### config.mk
export PLATFORM = ihp-sg13g2
export DESIGN_NAME = factorial_seq_unit
export DESIGN_NICKNAME = d
export VERILOG_FILES = /design/src/rtl/factorial_seq_unit.sv
export SDC_FILE = /design/constraint.sdc
export NUM_CORES = 1
export LEC_CHECK = 0
export ABC_AREA = 1
export BUFFER_PORTS_ARGS = -buffer_cell sg13g2_buf_2
export CORE_UTILIZATION = 45
export DETAILED_ROUTE_END_ITERATION = 10
export PLACE_DENSITY_LB_ADDON = 0.25
export SETUP_SLACK_MARGIN = 0.2
export SLEW_MARGIN = 5
export SYNTH_ARGS = -nofsm -noshare
export SYNTH_HDL_FRONTEND = slang
export SYNTH_SLANG_ARGS = --single-unit
### constraint.sdc
create_clock -name clk -period 2.9 [get_ports clk]
set_input_delay 0.725 -clock clk [delete_from_list [all_inputs] [get_ports clk]]
set_output_delay 0.725 -clock clk [all_outputs]
set_load 0.01 [all_outputs]
### src/rtl/factorial_seq_unit.sv
// Sequential n! / n!! calculator: one multiply per clock, saturating on overflow.
// The result registers keep the last completed answer while a new computation runs.
module factorial_seq_unit #(
  parameter int unsigned N_WIDTH      = 5,
  parameter int unsigned RESULT_WIDTH = 32
) (
  input  logic                    clk,
  input  logic                    reset,
  input  logic                    start,
  input  logic                    abort,
  input  logic                    mode,
  input  logic [N_WIDTH-1:0]      n,
  output logic                    busy,
  output logic                    done,
  output logic                    valid,
  output logic                    overflow,
  output logic [RESULT_WIDTH-1:0] result
);

  localparam int unsigned PROD_WIDTH = RESULT_WIDTH + N_WIDTH;

  typedef enum logic [1:0] {
    S_IDLE = 2'd0,
    S_CALC = 2'd1,
    S_DONE = 2'd2
  } state_e;

  state_e state_q, state_d;

  logic [RESULT_WIDTH-1:0] acc_q, acc_d;
  logic [N_WIDTH-1:0]      k_q, k_d;
  logic                    mode_q, mode_d;
  logic                    ovf_q, ovf_d;
  logic [RESULT_WIDTH-1:0] result_q, result_d;
  logic                    overflow_q, overflow_d;
  logic                    valid_q, valid_d;
  logic                    done_q, done_d;
  logic                    busy_q, busy_d;

  logic [PROD_WIDTH-1:0]   prod_c;
  logic                    prod_ovf_c;
  logic                    k_last_c;
  logic                    accept_c;

  assign prod_c     = PROD_WIDTH'(acc_q) * PROD_WIDTH'(k_q);
  assign prod_ovf_c = |prod_c[PROD_WIDTH-1:RESULT_WIDTH];
  assign k_last_c   = (k_q <= N_WIDTH'(1));
  // DONE accepts a new request exactly like IDLE; abort always wins over start
  assign accept_c   = (state_q != S_CALC) && start && !abort;

  always_ff @(posedge clk or posedge reset) begin
    if (reset) begin
      state_q <= S_IDLE;
    end else begin
      state_q <= state_d;
    end
  end

  always_comb begin
    state_d = state_q;
    case (state_q)
      S_IDLE, S_DONE: begin
        if (accept_c) state_d = S_CALC;
      end
      S_CALC: begin
        if (abort)         state_d = S_IDLE;
        else if (k_last_c) state_d = S_DONE;
      end
      default: state_d = S_IDLE;
    endcase
  end

  always_comb begin
    acc_d      = acc_q;
    k_d        = k_q;
    mode_d     = mode_q;
    ovf_d      = ovf_q;
    result_d   = result_q;
    overflow_d = overflow_q;
    valid_d    = valid_q;
    done_d     = 1'b0;
    busy_d     = (state_d == S_CALC);
    case (state_q)
      S_IDLE, S_DONE: begin
        if (accept_c) begin
          acc_d   = RESULT_WIDTH'(1);
          k_d     = n;
          mode_d  = mode;
          ovf_d   = 1'b0;
          valid_d = 1'b0;
        end
      end
      S_CALC: begin
        if (!abort) begin
          if (k_last_c) begin
            result_d   = acc_q;
            overflow_d = ovf_q;
            valid_d    = 1'b1;
            done_d     = 1'b1;
          end else begin
            // k > 1 here, so neither step can wrap below zero
            k_d = mode_q ? (k_q - N_WIDTH'(2)) : (k_q - N_WIDTH'(1));
            if (!ovf_q) begin
              if (prod_ovf_c) begin
                ovf_d = 1'b1;
                acc_d = '1;
              end else begin
                acc_d = prod_c[RESULT_WIDTH-1:0];
              end
            end
          end
        end
      end
      default: ;
    endcase
  end

  always_ff @(posedge clk or posedge reset) begin
    if (reset) begin
      acc_q      <= RESULT_WIDTH'(1);
      k_q        <= '0;
      mode_q     <= 1'b0;
      ovf_q      <= 1'b0;
      result_q   <= '0;
      overflow_q <= 1'b0;
      valid_q    <= 1'b0;
      done_q     <= 1'b0;
      busy_q     <= 1'b0;
    end else begin
      acc_q      <= acc_d;
      k_q        <= k_d;
      mode_q     <= mode_d;
      ovf_q      <= ovf_d;
      result_q   <= result_d;
      overflow_q <= overflow_d;
      valid_q    <= valid_d;
      done_q     <= done_d;
      busy_q     <= busy_d;
    end
  end

  assign busy     = busy_q;
  assign done     = done_q;
  assign valid    = valid_q;
  assign overflow = overflow_q;
  assign result   = result_q;

endmodule

==> impl_metrics.py, run 1 <==
metrics = {
    "grt": {
        "grt_pass1_wl_um": 56920,
        "antenna_found_initial": 0,
        "use_metal2_pct": 22.31,
        "grtUsageTotal_pct": 9.225,
        "grt.metal4_usage_pct": 0.2929,
        "grt_pass1_vias": 9843,
        "gr-usage-metal3_pct": 15.05,
        "overflow": 0,
        "grt_max_degree": 17,
        "grt-busiest-layer": "Metal2",
    },
    "synth": {
        "synth_nets": 1413,
        "yosysWarnings": 1,
        "synth_area_leader_cell": "dfrbpq_1",
        "yosysTopAreaCellShare_pct": 22.78,
        "syn_inst": 1403,
        "ys_ff_latch": 76,
        "synth.most_common_cell": "nand2_1",
        "synth_flop_cell": "dfrbpq_1",
        "ys_seq_area_share_pct": 22.78,
        "synthTopCellsByArea": "dfrbpq_1, nand2_1, xnor2_1",
        "avgSynthCellArea_um2": 11.65,
        "ys_types": 33,
        "synthTopCellsByCount": "nand2_1, inv_1, nor2_1, xnor2_1, nand2_2",
        "synth_area_mm2": 0.01634,
    },
    "detailed_routing": {
        "drt-pass1-iter-count": 4,
        "drc": 0,
        "drt_iter0_drc": 431,
        "wire_per_inst_um": 18.38,
        "vias_per_cell": 5.151,
        "vias": 9906,
        "antenna_left": 0,
        "routed_wl_um": 35340,
    },
    "power_and_ir_drop": {
        "clock_power_share_pct": 11.2,
        "p_leak_uw": 1.043,
        "powerDensity_mw_per_mm2": 513.5,
        "total_power_uw": 10820,
        "p_comb_share_pct": 69.9,
        "switching_share_pct": 40.91,
        "vdd_ir_drop_max_v": 0.01872,
        "power.switching_uw": 4424,
        "power_frac_seq_pct": 18.9,
        "p_int_uw": 6391,
    },
    "clock_tree": {
        "tritoncts": "done",
        "cts.clk_slew.worst_paths_ns": 0.03,
        "clock_sinks": 76,
        "clkLatencyLatePin_ns": 0.30,
        "cts_root_buf": "buf_8",
        "clockBufferDepth": 2,
        "numCtsBuffers": 17,
        "h-tree-depth": 4,
    },
    "cells_and_area": {
        "drive_above_1_share_pct": 15.34,
        "areaGrowthSynthToFinish_pct": 28.89,
        "final_area_mm2": 0.02107,
        "n_antenna_cell": 0,
        "nets": 1931,
    },
    "setup_path": {
        "critPathRequiredTime_ns": 3.07,
        "cp_data_arrival_time_ns": 3.87,
        "crit_fanout": 6,
        "slowest_delay_ns": 0.21,
        "worstSetupPathType": "flip-flop to flip-flop",
        "startpoint_type": "flip-flop",
        "crit_slowest_cell": "dfrbpq_2",
        "critPathCaptureType": "flip-flop",
        "cp_common_cell": "buf_1",
    },
    "floorplanning": {
        "die_w_um": 225.6,
        "die_area_mm2": 0.05089,
        "core_mm2": 0.03593,
        "start_util_pct": 45.49,
        "die_h_um": 225.6,
        "taps": 0,
        "ios": 46,
        "row_count": 50,
    },
    "placed_design": {
        "place_area_mm2": 0.01911,
        "portBuffers": 45,
        "pre_cts_slack_ns": -0.6064,
        "hpwl_um": 27630,
        "gp_congestion": 0.4840,
    },
    "worst_hold_path": {
        "hold_class": "flip-flop to flip-flop",
    },
    "outcome": {
        "status": "complete, but fails checks",
        "violations": "max-fanout violations, negative setup slack",
    },
    "timing": {
        "min_period_over_period_pct": 127.5,
        "fin_crit_ns": 3.698,
        "hold_viol": 0,
        "fin_ws_ns": -0.7979,
        "drv_fanout": 1,
        "fmax_ghz": 0.2704,
        "skew_ns": 0.01379,
        "rsz0062_at_grt": "true",
        "setup_viol": 33,
        "slew_headroom_pct": 83.19,
        "worstMarginPinSlew_ns": 0.4214,
        "drv_slew": 0,
    },
    "flow_run": {
        "drv_cap": 0,
    },
}
worst paths after layout:
path                            startpoint    endpoint  slack (ns)  depth (start not counted)
worst min register to register    overflow    overflow        0.30                          2
worst max register to register      k_q[3]   acc_q[16]       -0.80                         41
worst min-delay path              overflow    overflow        0.30                          2
worst max-delay path                k_q[3]   acc_q[16]       -0.80                         41
max in group asynchronous            reset  result[23]        1.46                          5
min in group asynchronous            reset   result[7]        0.72                          2
worst max-delay path, delay by kind of cell (launching register included):
family / cells / cell delay [ns]
AO/OA/AOI/OAI: 2 / 0.20
XOR/XNOR: 6 / 0.85
buffers and inverters: 21 / 1.50
flip-flops: 1 / 0.21
AND/OR/NAND/NOR: 12 / 0.81
repair_timing:
action                     CTS  global route
gates resized for setup     32            52
pin swaps                   47            57
hold buffers                 0             0
setup buffers               72            32
setup endpoints to repair   33            33
cell type report:
cell class                      count  area [um2]
Fill cell                        2079       14860
Multi-Input combinational cell   1090       10890
Timing Repair Buffer              571        4766
Sequential cell                    76        3729
Inverter                          165       907.2
Clock buffer                       17       749.3
Clock inverter                      4       21.77
cells in the final DEF (no fill, tap or decap), drive strengths merged:
| cell type | Yosys | layout |
|---|---|---|
| buf | 72 | 588 |
| nand2 | 411 | 411 |
| inv | 165 | 169 |
| nor2 | 136 | 136 |
| xnor2 | 123 | 123 |
| a21oi | 86 | 86 |
| dfrbpq | 76 | 76 |
| nand3 | 72 | 72 |
| xor2 | 72 | 72 |
| nand2b | 55 | 55 |
| o21ai | 43 | 43 |
| nor2b | 31 | 31 |
| mux2 | 30 | 30 |
| or2 | 8 | 8 |
| a22oi | 5 | 5 |
| nor3 | 5 | 5 |
| a21o | 4 | 4 |
| nor4 | 2 | 2 |
| nand4 | 2 | 2 |
| a221oi | 2 | 2 |
| and2 | 2 | 2 |
| nand3b | 1 | 1 |
state kept, by name (all words and copies together) (netlist names):
register	count
result	32
mode_q	1
state_q	2
done	1
valid	1
k_q	5
acc_q	32
overflow	1
ovf_q	1
metal layers:
metal / wire length (um) / share of wire [%] / up-vias
Metal1: - / - / 5382
Metal2: 18530 / 52 / 4290
Metal3: 15250 / 43 / 227
Metal4: 1514 / 4.3 / 7
Metal5: 48 / 0.14 / -
logic make-up after synthesis:
kind of cell | count (synthesis) | share of synthesized area [%]
xor gates and xnor gates | 195 | 17.32
buffers and inverters | 237 | 11.58
AOI/OAI and AO/OA | 140 | 8.280
DFF | 76 | 22.78
and+or+nand+nor | 725 | 36.71
muxes | 30 | 3.330
power by group through the flow:
stage	combinational (uW)	clock (uW)	sequential [uW]
floorplan	4880	0	1930
global placement	6390	0	2050
detailed placement	6500	0	2050
CTS	7060	1230	2050
global route	8300	1280	2070
finish	7560	1210	2050
through the flow:
step	hold slack [ns]	TNS [ns]	instances	utilization [%]
finish	0.3024	-20.52	1923	58.64
global route	0.3084	-30.58	1923	58.64
CTS	0.3000	-16.54	1891	57.37
detailed placement	0.2915	-18.42	1798	53.20
global placement	0.2877	-14.84	1798	53.20
floorplan	0.2733	-5.825	1403	-
Note: power is estimated with default switching activity, not from simulation.
==> inputs of run 2 (changes only) <==
--- a/config.mk
+++ b/config.mk
@@ -5,7 +5,6 @@
 export SDC_FILE = /design/constraint.sdc
 export NUM_CORES = 1
 export LEC_CHECK = 0
-export ABC_AREA = 1
 export BUFFER_PORTS_ARGS = -buffer_cell sg13g2_buf_2
 export CORE_UTILIZATION = 45
 export DETAILED_ROUTE_END_ITERATION = 10
==> run 2 against run 1 <==
  * The flow still finishes with violations (max-fanout violations, negative setup slack)
  * First-iteration DRC count up 86%
  * Die area rose by 15%
  * Critical path depth decreased by 17
  * Largest cell class unchanged
==> impl_metrics.py, run 2 <==
metrics = {
    "synth": {
        "synth_area_mm2": 0.01936,
        "yosysTopAreaCellShare_pct": 19.24,
        "synth.most_common_cell": "nand2_1",
        "synth_nets": 1579,
        "synthTopCellsByArea": "dfrbpq_1, xnor2_1, nand2_1",
        "ys_ff_latch": 76,
        "synth_flop_cell": "dfrbpq_1",
        "ys_types": 35,
        "synthTopCellsByCount": "nand2_1, xnor2_1, o21ai_1, a21oi_1, buf_1",
        "avgSynthCellArea_um2": 12.34,
        "syn_inst": 1569,
        "synth_area_leader_cell": "dfrbpq_1",
        "ys_seq_area_share_pct": 19.24,
        "yosysWarnings": 1,
    },
    "cells_and_area": {
        "n_antenna_cell": 0,
        "fin_cells": 2110,
        "nets": 2118,
        "areaGrowthSynthToFinish_pct": 25.56,
        "drive_above_1_share_pct": 10.81,
        "final.fill_count": 2467,
        "final_common_cell": "buf_1",
        "final_area_mm2": 0.02430,
        "layout_common_cells": "buf_1, nand2_1, xnor2_1",
    },
    "setup_path": {
        "cp_data_arrival_time_ns": 3.38,
        "critPathRequiredTime_ns": 3.07,
        "cp_common_cell": "xnor2_1",
        "r2r_start": "k_q[3]",
        "slowest_delay_ns": 0.24,
        "crit_buf_inv": 6,
        "crit_slowest_cell": "dfrbpq_2",
        "startpoint_type": "flip-flop",
        "crit_start": "k_q[3]",
        "path_cells": "buf_8, a22oi_1, o21ai_1, xnor2_1, buf_1, buf_1, xnor2_1, xnor2_1, xnor2_1, buf_1, and2_1, nor2_1, nand3_1, o21ai_1, a21o_2, a21o_2, a21oi_1, a221oi_1, nand4_1, a21oi_2, buf_2, buf_8, a21oi_2, a21o_1",
        "crit_path_end": "acc_q[4]",
        "regToRegEndpoint": "acc_q[4]",
        "reg2reg_slack_ns": -0.31,
        "cp.depth": 24,
        "critPathCaptureType": "flip-flop",
        "worstSetupPathType": "flip-flop to flip-flop",
        "reg2regPathDepth": 24,
        "path_delay_family": "compound AO/OA/AOI/OAI gates",
        "crit_fanout": 8,
    },
    "placed_design": {
        "gp_congestion": 0.4625,
        "hpwl_um": 36920,
        "dp_cells": 2052,
        "place_area_mm2": 0.02302,
        "portBuffers": 45,
    },
    "timing": {
        "setup_tns_ns": -9.172,
        "drv_slew": 0,
        "setup_viol": 33,
        "slew_headroom_pct": 87.72,
        "fin_crit_ns": 3.212,
        "fmax_ghz": 0.3113,
        "drv_fanout": 1,
        "rsz0062_at_grt": "true",
        "whs_ns": 0.3077,
        "worstMarginPinSlew_ns": 0.3078,
        "skew_ns": 0.01136,
        "hold_viol": 0,
        "fin_ws_ns": -0.3121,
        "min_period_over_period_pct": 110.8,
    },
    "floorplanning": {
        "row_count": 54,
        "core_mm2": 0.04223,
        "die_w_um": 242.4,
        "taps": 0,
        "die_h_um": 242.4,
        "ios": 46,
        "die_area_mm2": 0.05876,
        "start_util_pct": 45.84,
    },
    "detailed_routing": {
        "drt-metal2-wl_um": 24240,
        "drt_iter0_drc": 800,
        "routed_wl_um": 45400,
        "antenna_left": 0,
        "wl_metal3_um": 18800,
        "wire_per_inst_um": 21.52,
        "drt-pass1-iter-count": 5,
        "vias_per_cell": 5.848,
        "vias": 12340,
        "drc": 0,
        "metal4WireLength_um": 2356,
        "maxUsedRoutingLayer": "Metal4",
    },
    "flow_run": {
        "drv_cap": 0,
    },
    "grt": {
        "grt_pass1_wl_um": 72760,
        "grtUsageTotal_pct": 10.24,
        "grt_pass1_vias": 11697,
        "antenna_found_initial": 0,
        "overflow": 0,
        "grt_max_degree": 17,
    },
    "clock_tree": {
        "tritoncts": "done",
        "clockBufferDepth": 2,
        "cts.clk_slew.worst_paths_ns": 0.03,
        "clkLatencyLatePin_ns": 0.30,
        "numCtsBuffers": 17,
        "h-tree-depth": 4,
        "cts_root_buf": "buf_8",
        "clock_sinks": 76,
    },
    "worst_hold_path": {
        "hold_class": "flip-flop to flip-flop",
        "worstHoldStart": "valid",
    },
    "outcome": {
        "violations": "max-fanout violations, negative setup slack",
        "status": "complete, but fails checks",
    },
}
==> run 2: cell count changes after synthesis, sizes merged, moves of 49 or more <==
cell   change
o21ai     +85
buf       +90
nand2    -187
and2      +50
inv      -126
a21o      +58
xnor2     +49
==> run 2: layout make-up <==
type,count,area (um2),area share (%)
Inverter,39,212.3,0.8735
Clock buffer,17,749.3,3.083
Multi-Input combinational cell,1292,13740,56.54
Sequential cell,76,3729,15.34
Timing Repair Buffer,682,5851,24.08
Clock inverter,4,21.77,0.08959
==> run 2: worst register-to-register path, stage by stage, from the launching register on <==
cell and delay (ns):
dfrbpq_2 0.24, buf_8 0.11, a22oi_1 0.09, o21ai_1 0.16, xnor2_1 0.15, buf_1 0.10, buf_1 0.07, xnor2_1 0.14
xnor2_1 0.14, xnor2_1 0.19, buf_1 0.12, and2_1 0.08, nor2_1 0.09, nand3_1 0.09, o21ai_1 0.15, a21o_2 0.16
a21o_2 0.13, a21oi_1 0.04, a221oi_1 0.12, nand4_1 0.20, a21oi_2 0.14, buf_2 0.13, buf_8 0.09, a21oi_2 0.05
a21o_1 0.12
==> run 2: timing repair <==
item                                    in CTS  in global routing
setup buffers                               27                 10
resized for setup                           26                 14
endpoints found under the setup margin      33                 33
hold buffers                                 0                  0
pin swaps                                   55                 28
==> run 2: kinds of logic (layout without fill, tap and decap cells) <==
group           Yosys count  in the layout  synth area share, %
buf+inv                 201            742                10.30
flops                    76             76                19.24
compound gates          391            391                21.47
xor+xnor                242            242                18.15
mux                      38             38                3.562
simple gates            621            621                27.28
==> run 2: worst min-delay path by stage <==
stage | end | cells past startpoint
2_1_floorplan | mode_q | 1
3_3_place_gp | valid | 1
3_5_place_dp | valid | 1
4_1_cts | valid | 1
5_1_grt | result[18] | 1
6_report | valid | 1
==> run 2: per-stage QoR <==
step	setup WS (ns)	util, %
global route	-0.6309	57.55
detailed placement	-0.4198	54.52
floorplan	-0.1330	-
global placement	-0.4100	54.52
CTS	-0.2355	57.23
finish	-0.3121	57.55
==> run 2: layer usage <==
metal / vias to the layer above / GRT usage, %
Metal5: - / 0
Metal4: 0 / 0.1339
Metal3: 400 / 15.45
Metal2: 5490 / 26.53
Metal1: 6450 / -
Power of run 2 is left out: the tool's default activity adds up to more than one toggle a clock period on the data nets, which glitch-free logic cannot reach.
==> inputs of run 3 (changes only) <==
--- a/config.mk
+++ b/config.mk
@@ -10,6 +10,7 @@
 export DETAILED_ROUTE_END_ITERATION = 10
 export PLACE_DENSITY_LB_ADDON = 0.25
 export SETUP_SLACK_MARGIN = 0.2
+export SKIP_CTS_REPAIR_TIMING = 1
 export SLEW_MARGIN = 5
 export SYNTH_ARGS = -nofsm -noshare
 export SYNTH_HDL_FRONTEND = slang
==> run 3 against run 2 <==
  * Highest routed layer is now Metal5
  * The flow still finishes with violations (max-fanout violations, negative setup slack)
  * Largest cell class unchanged
  * Count of clock-buffer cells in the layout unchanged
  * Non-clock buffer count is 10 lower
  * Routed wire length fell by 0.63%
  * Sequential cell count is the same
==> impl_metrics.py, run 3 (synthesis results as in run 2) <==
metrics = {
    "outcome": {
        "status": "complete, but fails checks",
        "violations": "max-fanout violations, negative setup slack",
    },
    "cells_and_area": {
        "final_common_cell": "buf_1",
        "nets": 2108,
        "layout_common_cells": "buf_1, nand2_1, xnor2_1",
        "areaGrowthSynthToFinish_pct": 24.94,
        "final_area_mm2": 0.02418,
        "fin_cells": 2100,
        "n_antenna_cell": 0,
        "drive_above_1_share_pct": 10.71,
    },
    "worst_hold_path": {
        "whs_path_depth": 1,
        "whs_endpoint": "valid",
        "hold_class": "flip-flop to flip-flop",
        "worstHoldStart": "valid",
    },
    "detailed_routing": {
        "vias": 12256,
        "wire_per_inst_um": 21.48,
        "routed_wl_um": 45120,
        "drt-pass1-iter-count": 5,
        "antenna_left": 0,
        "vias_per_cell": 5.836,
        "drc": 0,
        "drt_iter0_drc": 767,
    },
    "clock_tree": {
        "clockBufferDepth": 2,
        "clkLatencyLatePin_ns": 0.30,
        "cts.clk_slew.worst_paths_ns": 0.03,
        "cts_root_buf": "buf_8",
        "numCtsBuffers": 17,
        "tritoncts": "done",
        "clock_sinks": 76,
        "h-tree-depth": 4,
    },
    "placed_design": {
        "hpwl_um": 36920,
        "dp_cells": 2052,
        "portBuffers": 45,
        "gp_congestion": 0.4625,
        "place_area_mm2": 0.02302,
    },
    "timing": {
        "hold_viol": 0,
        "slew_headroom_pct": 87.28,
        "min_period_over_period_pct": 111.8,
        "rsz0062_at_grt": "true",
        "whs_ns": 0.3078,
        "worstMarginPinSlew_ns": 0.3189,
        "drv_fanout": 1,
        "setup_viol": 33,
        "fin_crit_ns": 3.243,
        "skew_ns": 0.01158,
        "fmax_ghz": 0.3084,
        "fin_ws_ns": -0.3427,
        "drv_slew": 0,
    },
    "floorplanning": {
        "die_h_um": 242.4,
        "ios": 46,
        "taps": 0,
        "row_count": 54,
        "core_mm2": 0.04223,
        "die_area_mm2": 0.05876,
        "die_w_um": 242.4,
        "start_util_pct": 45.84,
    },
    "setup_path": {
        "cp_data_arrival_time_ns": 3.41,
        "reg2reg_slack_ns": -0.34,
        "critPathCaptureType": "flip-flop",
        "reg2regPathDepth": 22,
        "crit_fanout": 8,
        "regToRegEndpoint": "acc_q[4]",
        "startpoint_type": "flip-flop",
        "worstSetupPathType": "flip-flop to flip-flop",
        "r2r_start": "k_q[3]",
        "critPathRequiredTime_ns": 3.07,
    },
    "flow_run": {
        "drv_cap": 0,
    },
    "grt": {
        "grt_pass1_vias": 11562,
        "grt_pass1_wl_um": 71780,
        "grtUsageTotal_pct": 10.11,
        "overflow": 0,
        "antenna_found_initial": 0,
        "grt_max_degree": 17,
    },
}
## run 3: cell types whose count changed in the layout (fill, tap and decap cells not counted), moves of 2 or more
cell,before,now
buf_1,527,519
a21oi_1,92,90
nand2_1,222,224
nand2_2,2,0
a21oi_2,36,38
## run 3: worst max-delay path by stage
stage,startpoint,endpoint,slack (ns),depth (start not counted)
detailed placement,k_q[2],acc_q[7],-0.42,22
global route,k_q[3],acc_q[4],-0.62,21
floorplan,k_q[3],acc_q[27],-0.13,22
finish,k_q[3],acc_q[4],-0.34,22
global placement,k_q[2],acc_q[30],-0.41,21
CTS,k_q[2],acc_q[4],-0.47,22
## run 3: cell type report
class | instances | area, um2
Clock buffer | 17 | 749.3
Clock inverter | 4 | 21.77
Fill cell | 2478 | 18040
Inverter | 39 | 212.3
Multi-Input combinational cell | 1292 | 13730
Sequential cell | 76 | 3729
Timing Repair Buffer | 672 | 5739
## run 3: per-layer routing
| metal | up-vias | wire, um | track usage (%) |
|---|---|---|---|
| Metal1 | 6425 | - | - |
| Metal2 | 5442 | 23970 | 26.04 |
| Metal3 | 385 | 18730 | 15.34 |
| Metal4 | 4 | 2403 | 0.1339 |
| Metal5 | - | 18 | 0 |
## run 3: metrics by stage
| step | utilization, % | setup TNS [ns] | worst slack [ns] |
|---|---|---|---|
| 2_1_floorplan | - | -4.073 | -0.1330 |
| 3_3_place_gp | 54.52 | -12.68 | -0.4100 |
| 6_report | 57.27 | -10.21 | -0.3427 |
| 4_1_cts | 56.35 | -14.25 | -0.4745 |
| 5_1_grt | 57.27 | -19.17 | -0.6191 |
| 3_5_place_dp | 54.52 | -12.79 | -0.4198 |
## run 3: worst max-delay path: stages, from the launching register on
cell	delay [ns]
dfrbpq_2	0.22
buf_8	0.11
buf_8	0.09
buf_1	0.09
nand2_1	0.07
xor2_1	0.12
xnor2_1	0.14
a22oi_1	0.15
o21ai_1	0.15
a221oi_1	0.24
nor2_1	0.08
o21ai_1	0.14
and4_1	0.17
a22oi_1	0.11
a21o_2	0.18
a21o_2	0.16
a221oi_1	0.17
nand4_1	0.18
a21oi_2	0.14
buf_2	0.13
buf_8	0.09
a21oi_2	0.05
a21o_1	0.12
Power of run 3 is left out for the same reason.
